**config.mk**
```make
export PLATFORM = ihp-sg13g2
export DESIGN_NAME = rr_chan_mux
export DESIGN_NICKNAME = d
export VERILOG_FILES = /design/src/rtl/rr_chan_mux.sv
export SDC_FILE = /design/constraint.sdc
export NUM_CORES = 1
export LEC_CHECK = 0
export ABC_AREA = 1
export ABC_CLOCK_PERIOD_IN_PS = 3140
export BUFFER_PORTS_ARGS = -buffer_cell sg13g2_buf_2
export CAP_MARGIN = 20
export CELL_PAD_IN_SITES_DETAIL_PLACEMENT = 1
export CELL_PAD_IN_SITES_GLOBAL_PLACEMENT = 1
export CORE_ASPECT_RATIO = 1.2
export CORE_UTILIZATION = 35
export CTS_BUF_LIST = sg13g2_buf_4 sg13g2_buf_8
export DETAILED_ROUTE_END_ITERATION = 10
export PLACE_DENSITY = 0.8
export SLEW_MARGIN = 10
export SYNTH_ARGS = -nofsm -noshare
export SYNTH_HDL_FRONTEND = slang
export SYNTH_SLANG_ARGS = --single-unit
```
**constraint.sdc**
```tcl
create_clock -name clk_i -period 3.14 [get_ports clk_i]
set_input_delay 0.942 -clock clk_i [delete_from_list [all_inputs] [get_ports clk_i]]
set_output_delay 0.942 -clock clk_i [all_outputs]
set_load 0.03 [all_outputs]
```
**src/rtl/rr_chan_mux.sv**
```systemverilog
// rr_chan_mux: N-channel, W-bit registered multiplexer with valid/ready handshakes.
// A round-robin arbiter picks one requesting input channel per cycle. The winner's
// word and its channel index are captured in a one-entry output register.
//
// Optional feature macro: RR_CHAN_MUX_FORCE_SEL_EN
//   When defined, force_en_i/force_sel_i bypass arbitration and pin the grant to
//   min(force_sel_i, CHANNELS-1). The round-robin pointer does not advance while forced.
//
// Ports:
//   clk_i        rising-edge clock
//   rst_i        asynchronous reset, active-high
//   force_en_i   (macro only) force the grant to force_sel_i
//   force_sel_i  (macro only) forced channel index, clamped to CHANNELS-1
//   in_data_i    channel c occupies bits [c*WIDTH +: WIDTH]
//   in_valid_i   per-channel request
//   in_ready_o   per-channel accept, one-hot or zero
//   out_data_o   registered selected word
//   out_chan_o   registered index of the channel that supplied out_data_o
//   out_valid_o  output register holds a word
//   out_ready_i  consumer accepts out_data_o this cycle
module rr_chan_mux #(
   parameter int unsigned WIDTH    = 8,
   parameter int unsigned CHANNELS = 7,
   parameter int unsigned SEL_W    = 3
) (
   input  logic                      clk_i,
   input  logic                      rst_i,
`ifdef RR_CHAN_MUX_FORCE_SEL_EN
   input  logic                      force_en_i,
   input  logic [SEL_W-1:0]          force_sel_i,
`endif
   input  logic [CHANNELS*WIDTH-1:0] in_data_i,
   input  logic [CHANNELS-1:0]       in_valid_i,
   output logic [CHANNELS-1:0]       in_ready_o,
   output logic [WIDTH-1:0]          out_data_o,
   output logic [SEL_W-1:0]          out_chan_o,
   output logic                      out_valid_o,
   input  logic                      out_ready_i
);

   logic [WIDTH-1:0] out_data_q, out_data_d;
   logic [SEL_W-1:0] out_chan_q, out_chan_d;
   logic             out_valid_q, out_valid_d;
   logic [SEL_W-1:0] ptr_q, ptr_d;

   logic [SEL_W-1:0] rr_grant;
   logic             rr_req;
   logic [SEL_W-1:0] grant;
   logic             req;
   logic             forced;
   logic             load;

   // Indices past the last channel fold onto the last channel.
   function automatic logic [SEL_W-1:0] clamp_sel(input logic [SEL_W-1:0] s);
      if (32'(s) >= CHANNELS) return SEL_W'(CHANNELS - 1);
      return s;
   endfunction

   // Round-robin scan starting at ptr_q and wrapping at CHANNELS.
   always_comb begin
      int unsigned idx;
      idx      = 0;
      rr_grant = '0;
      rr_req   = 1'b0;
      for (int unsigned i = 0; i < CHANNELS; i++) begin
         idx = 32'(ptr_q) + i;
         if (idx >= CHANNELS) idx = idx - CHANNELS;
         if (!rr_req && in_valid_i[idx]) begin
            rr_grant = SEL_W'(idx);
            rr_req   = 1'b1;
         end
      end
   end

   always_comb begin
      grant  = clamp_sel(rr_grant);
      req    = rr_req;
      forced = 1'b0;
`ifdef RR_CHAN_MUX_FORCE_SEL_EN
      if (force_en_i) begin
         grant  = clamp_sel(force_sel_i);
         req    = in_valid_i[grant];
         forced = 1'b1;
      end
`endif
   end

   assign load = !out_valid_q || out_ready_i;

   always_comb begin
      out_data_d  = out_data_q;
      out_chan_d  = out_chan_q;
      out_valid_d = out_valid_q;
      ptr_d       = ptr_q;
      in_ready_o  = '0;
      if (load) begin
         out_valid_d = req;
         if (req) begin
            out_data_d = in_data_i[32'(grant)*WIDTH +: WIDTH];
            out_chan_d = grant;
            if (!forced) begin
               ptr_d = (32'(grant) == CHANNELS - 1) ? '0 : grant + SEL_W'(1);
            end
            // Gate with rst_i: reset clears out_valid, which would otherwise open load.
            if (!rst_i) in_ready_o = CHANNELS'(1) << grant;
         end
      end
   end

   always_ff @(posedge clk_i or posedge rst_i) begin
      if (rst_i) begin
         out_data_q  <= '0;
         out_chan_q  <= '0;
         out_valid_q <= 1'b0;
         ptr_q       <= '0;
      end else begin
         out_data_q  <= out_data_d;
         out_chan_q  <= out_chan_d;
         out_valid_q <= out_valid_d;
         ptr_q       <= ptr_d;
      end
   end

   assign out_data_o  = out_data_q;
   assign out_chan_o  = out_chan_q;
   assign out_valid_o = out_valid_q;

endmodule

```
==> flow_summary_export.csv, run 1 <==
group,metric,value,unit
outcome,outcome,"finished with violations",
yosys,synth_seq_cells,15,
timing,rsz0062_at_grt,"true",
yosys,yosys_warnings,1,
timing,drv_fanout,0,
cts,postCtsHoldBufs,0,
finish,areaGrowthSynthToFinish,40.51,%
yosys,synth_top_cell_area_share,20.63,%
finish,nNetsFinal,684,
finish,antenna_cells,0,
hold_path,min-delay-start,"out_data_o[6]",
timing,drv_slew,0,
placement,place_ws,-0.2890,ns
yosys,syn_area_per_cell,9.996,sq um
finish,stdcell_count,617,
yosys,yosys.area.top_type,"nand2_1",
outcome,failed_checks,"setup timing",
cts,clk_path_buf_depth,2,
timing,final_hold_viol_count,0,
floorplan,start_util,35.73,%
placement,place_inst,583,
grt,grt_pass1_wl,24260,um
routing,drt_first_pass_iters,4,
hold_path,hold_path.class,"flop to flop",
timing,fin_crit_sh,106.2,%
cts,cts_buffers,5,
setup_path,required,2.20,ns
yosys,ys_types,27,
placement,dp_hpwl,12890,um
routing,drtAntennaViolNets,0,
yosys,synth_area_leaders,"nand2_1 (21%), dfrbpq_1 (17%), nor2_1 (12%)",
routing,initialDrtViolationCount,227,
floorplan,dieArea,21670,sq um
setup_path,path_class,"input pin to primary output",
floorplan,ios,85,
finish,fillers,1030,
floorplan,die_y,157.8,um
yosys,synth_common_cells,"nand2_1 (125), nor2_1 (72), nand3_1 (54)",
timing,fin_ws,-0.1954,ns
yosys,synth.cell_area,4398,sq um
yosys,synth_flop_cell,"dfrbpq_1",
routing,vias,3529,
setup_path,worstSetupStartpointType,"input pin",
grt,grt_max_degree,9,
setup_path,endpoint_kind,"primary output",
grt,grt_overflow,0,
timing,finalClockSkew,0.003330,ns
floorplan,nWellTaps,0,
yosys,synth_most_common_cell,"nand2_1",
routing,drt_wl_total,16340,um
grt,antenna_found_initial,0,
routing,drcViolationCount,0,
timing,slew-limit-headroom,89.82,%
yosys,syn_nets,506,
cts,htreeDepth,2,
floorplan,rows,32,
setup_path,crit_start,"in_valid_i[2]",
routing,avgViaCountPerCell,5.720,
timing,max_freq,299.8,MHz
cts,root_buffer,"buf_4",
cts,cts.sinks,15,
placement,port_buffers,84,
floorplan,design.core.area,12310,sq um
cts,clock_latency,0.18,ns
yosys,syn_inst,440,
setup_path,r2r-start,"ptr_q[0]",
routing,detail_route.wl_per_cell,26.49,um
cts,cts_tree,"built",
grt,grt_pass1_vias,3540,
timing,min_period,3.335,ns
setup_path,worst_ep_arrival_time,2.39,ns
placement,gp_congestion,0.5881,
cts,path_clk_slew,0.04,ns
flow_run,drv_cap,0,
yosys,ys_seq_area_share,16.71,%
setup_path,crit_fanout,7,
floorplan,die_width,137.3,um
timing,tightest_slew,0.2553,ns
timing,setup_viol,7,
finish,drive_gt1_share,30.63,%
grt,grt_use_total,9.857,%
## what timing repair did
item	in CTS	in global routing
setup buffers	16	16
resized for setup	45	22
pin swaps	16	15
setup endpoints to repair	7	15
## cells in the final DEF (no fill, tap or decap), types with 5 or more instances in the layout
cell	instances
buf_2	80
o21ai_1	17
buf_8	13
nand3_1	54
a21oi_1	27
buf_1	89
nor2b_2	5
nor2b_1	22
nand2_2	42
inv_1	27
dfrbpq_1	15
nor2_1	54
nor2_2	23
nand2_1	105
buf_4	7
## critical path: stages
cell and delay [ns]:
buf_16 0.06, inv_8 0.02, buf_8 0.06, buf_1 0.06
nand2_1 0.05, nand3_1 0.06, nand3_1 0.10, nand2_2 0.06
nand3_1 0.12, buf_8 0.12, nor3_2 0.14, nand3_1 0.16
nand2_2 0.07, buf_1 0.09, nand2_2 0.08, nor2_2 0.09
buf_8 0.10
## per-stage QoR
stage / area (sq um) / hold WS [ns] / utilization [%] / TNS (ns)
3_5_place_dp: 5492 / 0.2933 / 44.62 / -1.657
2_1_floorplan: 4483 / 0.3628 / - / -0.08207
5_1_grt: 6180 / 0.3244 / 50.21 / -2.088
6_report: 6180 / 0.2975 / 50.21 / -1.179
3_3_place_gp: 5492 / 0.2947 / 44.62 / -1.071
4_1_cts: 5975 / 0.2996 / 48.54 / -0.6731
## sequential cells by signal (all words and copies together), names as in the netlist
| name | flops |
|---|---|
| out_data_o | 8 |
| out_chan_o | 3 |
| out_valid_o | 1 |
| ptr_q | 3 |
## routing by layer
layer	GRT usage (%)	up-vias	routed length [um]
Metal1	-	1774	-
Metal2	27.89	1605	8763
Metal3	13.42	150	6438
Metal4	0.4260	0	1139
Metal5	0	-	0
## cells by family after synthesis
| family | count (synthesis) | synth area share, % |
|---|---|---|
| xor+xnor | 1 | 0.3300 |
| buf+inv | 52 | 11.96 |
| flops | 15 | 16.71 |
| compound gates | 52 | 11.51 |
| simple gates | 320 | 59.49 |
## path summary, 6_finish.rpt
check	end	slack, ns	cells past startpoint
max reg2reg	out_data_o[6]	0.29	24
max	in_ready_o[1]	-0.20	17
max in group asynchronous	out_valid_o	1.65	4
min in group asynchronous	out_data_o[1]	1.07	2
min reg2reg	out_data_o[6]	0.30	2
min	out_data_o[6]	0.30	2
## layout make-up
class                           count  area, sq um  share of cell area, %
Inverter                           37        268.5                  4.345
Timing Repair Buffer              186         1798                  29.10
Clock inverter                      1        5.443                0.08808
Multi-Input combinational cell    373         3300                  53.41
Sequential cell                    15        734.8                  11.89
Clock buffer                        5        72.58                  1.174
Power of run 1 is left out: the tool's default activity adds up to more than one toggle a clock period on the data nets, which glitch-free logic cannot reach.
==> run 2, diff against run 1 <==
--- a/config.mk
+++ b/config.mk
@@ -15,7 +15,7 @@
 export CORE_UTILIZATION = 35
 export CTS_BUF_LIST = sg13g2_buf_4 sg13g2_buf_8
 export DETAILED_ROUTE_END_ITERATION = 10
-export PLACE_DENSITY = 0.8
+export PLACE_DENSITY = 0.76
 export SLEW_MARGIN = 10
 export SYNTH_ARGS = -nofsm -noshare
 export SYNTH_HDL_FRONTEND = slang
==> run 2 against run 1 <==
Compared with the run above: the run still ends with setup timing unresolved; via count grew 7.4%; global-route usage grew 0.83 points; design area is 1.8% higher; worst hold slack better by 0.0026 ns; routed wire length increased by 7.4%; register-to-register slack got worse by 0.14 ns; non-clock buffer count increased by 5; die area is the same; clock skew up 0.0019 ns; cell count rose by 0.81%; sequential share of layout area decreased by 0.18 points; flip-flop and latch count unchanged.
==> flow_summary_export.csv, run 2 (same netlist as run 1, synthesis figures left out) <==
group,metric,value,unit
placement,port_buffers,84,
grt,grt_max_degree,9,
timing,fin_crit_sh,111.9,%
cts,path_clk_slew,0.04,ns
grt,grt_pass1_vias,3699,
routing,drt_wl_total,17550,um
timing,fin_ws,-0.3744,ns
routing,vias,3791,
setup_path,path_class,"input pin to primary output",
setup_path,critPathBufInv,6,
floorplan,ios,85,
cts,root_buffer,"buf_4",
finish,nNetsFinal,689,
cts,htreeDepth,2,
setup_path,r2r_cells,26,
setup_path,crit_start,"in_valid_i[0]",
setup_path,endpoint_kind,"primary output",
grt,antenna_found_initial,0,
placement,place_ws,-0.3475,ns
cts,cts.sinks,15,
routing,drtAntennaViolNets,0,
floorplan,design.core.area,12310,sq um
outcome,outcome,"finished with violations",
setup_path,worstSetupPathDepth,17,
timing,final_hold_viol_count,0,
routing,detail_route.wl_per_cell,28.22,um
finish,largest_register_ffs,8,
cts,clock_latency,0.18,ns
cts,cts_tree,"built",
setup_path,required,2.20,ns
cts,cts_buffers,5,
floorplan,die_width,137.3,um
timing,max_freq,284.5,MHz
finish,most-common-layout-cells,"nand2_1 (107), buf_1 (89), buf_2 (80), nand3_1 (54), nor2_1 (52)",
flow_run,drv_cap,0,
floorplan,start_util,35.73,%
timing,min_period,3.514,ns
grt,grt_use_total,10.68,%
hold_path,min-delay-start,"out_data_o[0]",
setup_path,worstSetupStartpointType,"input pin",
grt,grt_pass1_wl,25800,um
cts,clk_path_buf_depth,2,
setup_path,r2r-start,"ptr_q[1]",
setup_path,cp_cell_sequence,"buf_2 -> inv_2 -> nor2_1 -> nor2_1 -> nand2_1 -> nor2b_2 -> nor2_2 -> nand3_1 -> buf_8 -> nor3_2 -> nand3_1 -> buf_1 -> nand2_2 -> buf_1 -> nand2_2 -> nor2_2 -> buf_8",
timing,tightest_slew,0.2692,ns
placement,place_inst,583,
grt,grt_overflow,0,
finish,final_core_util,51.12,%
finish,mostFrequentLayoutCell,"nand2_1",
placement,dp_hpwl,12860,um
placement,gp_congestion,0.5952,
setup_path,critPathSlowestCell,"nand3_1",
floorplan,rows,32,
setup_path,worst_ep_arrival_time,2.57,ns
hold_path,hold_path.class,"flop to flop",
outcome,failed_checks,"setup timing",
setup_path,critPathMaxStageDelay,0.19,ns
routing,avgViaCountPerCell,6.095,
hold_path,worstHoldPathCells,2,
timing,drv_slew,0,
routing,initialDrtViolationCount,351,
floorplan,dieArea,21670,sq um
timing,drv_fanout,0,
timing,finalClockSkew,0.005195,ns
finish,areaGrowthSynthToFinish,43.07,%
finish,fillers,1046,
timing,tns,-2.368,ns
floorplan,die_y,157.8,um
finish,stdcell_count,622,
setup_path,crit_family,"simple AND/OR/NAND/NOR gates",
setup_path,crit_fanout,4,
timing,setup_viol,7,
timing,rsz0062_at_grt,"true",
finish,drive_gt1_share,31.51,%
floorplan,nWellTaps,0,
finish,antenna_cells,0,
routing,drcViolationCount,0,
timing,slew-limit-headroom,89.26,%
routing,drt_first_pass_iters,5,
-- run 2: through the flow --
stage               instance area (sq um)  hold WS [ns]
floorplan                            4483        0.3628
global placement                     5509        0.2888
detailed placement                   5509        0.2973
CTS                                  6200        0.3038
global route                         6292        0.3276
finish                               6292        0.3002
-- run 2: layout make-up --
| class | count | area (sq um) | area share (%) |
|---|---|---|---|
| clock buffer | 5 | 72.58 | 1.153 |
| clock inverter | 1 | 5.443 | 0.08651 |
| inverter | 37 | 257.6 | 4.095 |
| multi-input combinational | 373 | 3304 | 52.51 |
| sequential | 15 | 736.6 | 11.71 |
| timing repair buffer | 191 | 1916 | 30.45 |
-- run 2: path summary, 6_finish.rpt --
| kind | endpoint | slack (ns) |
|---|---|---|
| max in group asynchronous | out_data_o[7] | 1.69 |
| worst min register to register | out_data_o[0] | 0.30 |
| worst min-delay path | out_data_o[0] | 0.30 |
| min in group asynchronous | out_chan_o[2] | 1.15 |
| worst max-delay path | in_ready_o[2] | -0.37 |
| worst max register to register | out_data_o[6] | 0.15 |
-- run 2: worst min-delay path: stages, from the launching register on --
cell	delay, ns
dfrbpq_1	0.18
nand2_1	0.04
nand2_1	0.04
-- run 2: repair_timing --
| action | CTS | global route |
|---|---|---|
| hold buffers | 0 | 0 |
| setup endpoints to repair | 7 | 18 |
| setup buffers | 29 | 17 |
| gates resized for setup | 63 | 15 |
| pin swaps | 25 | 16 |
-- run 2: routing by layer --
metal / wire [um] / track usage (%)
Metal2: 9129 / 30.96
Metal3: 6841 / 13.86
Metal4: 1581 / 0.6726
Metal5: 1 / 0
Power of run 2 is left out for the same reason.
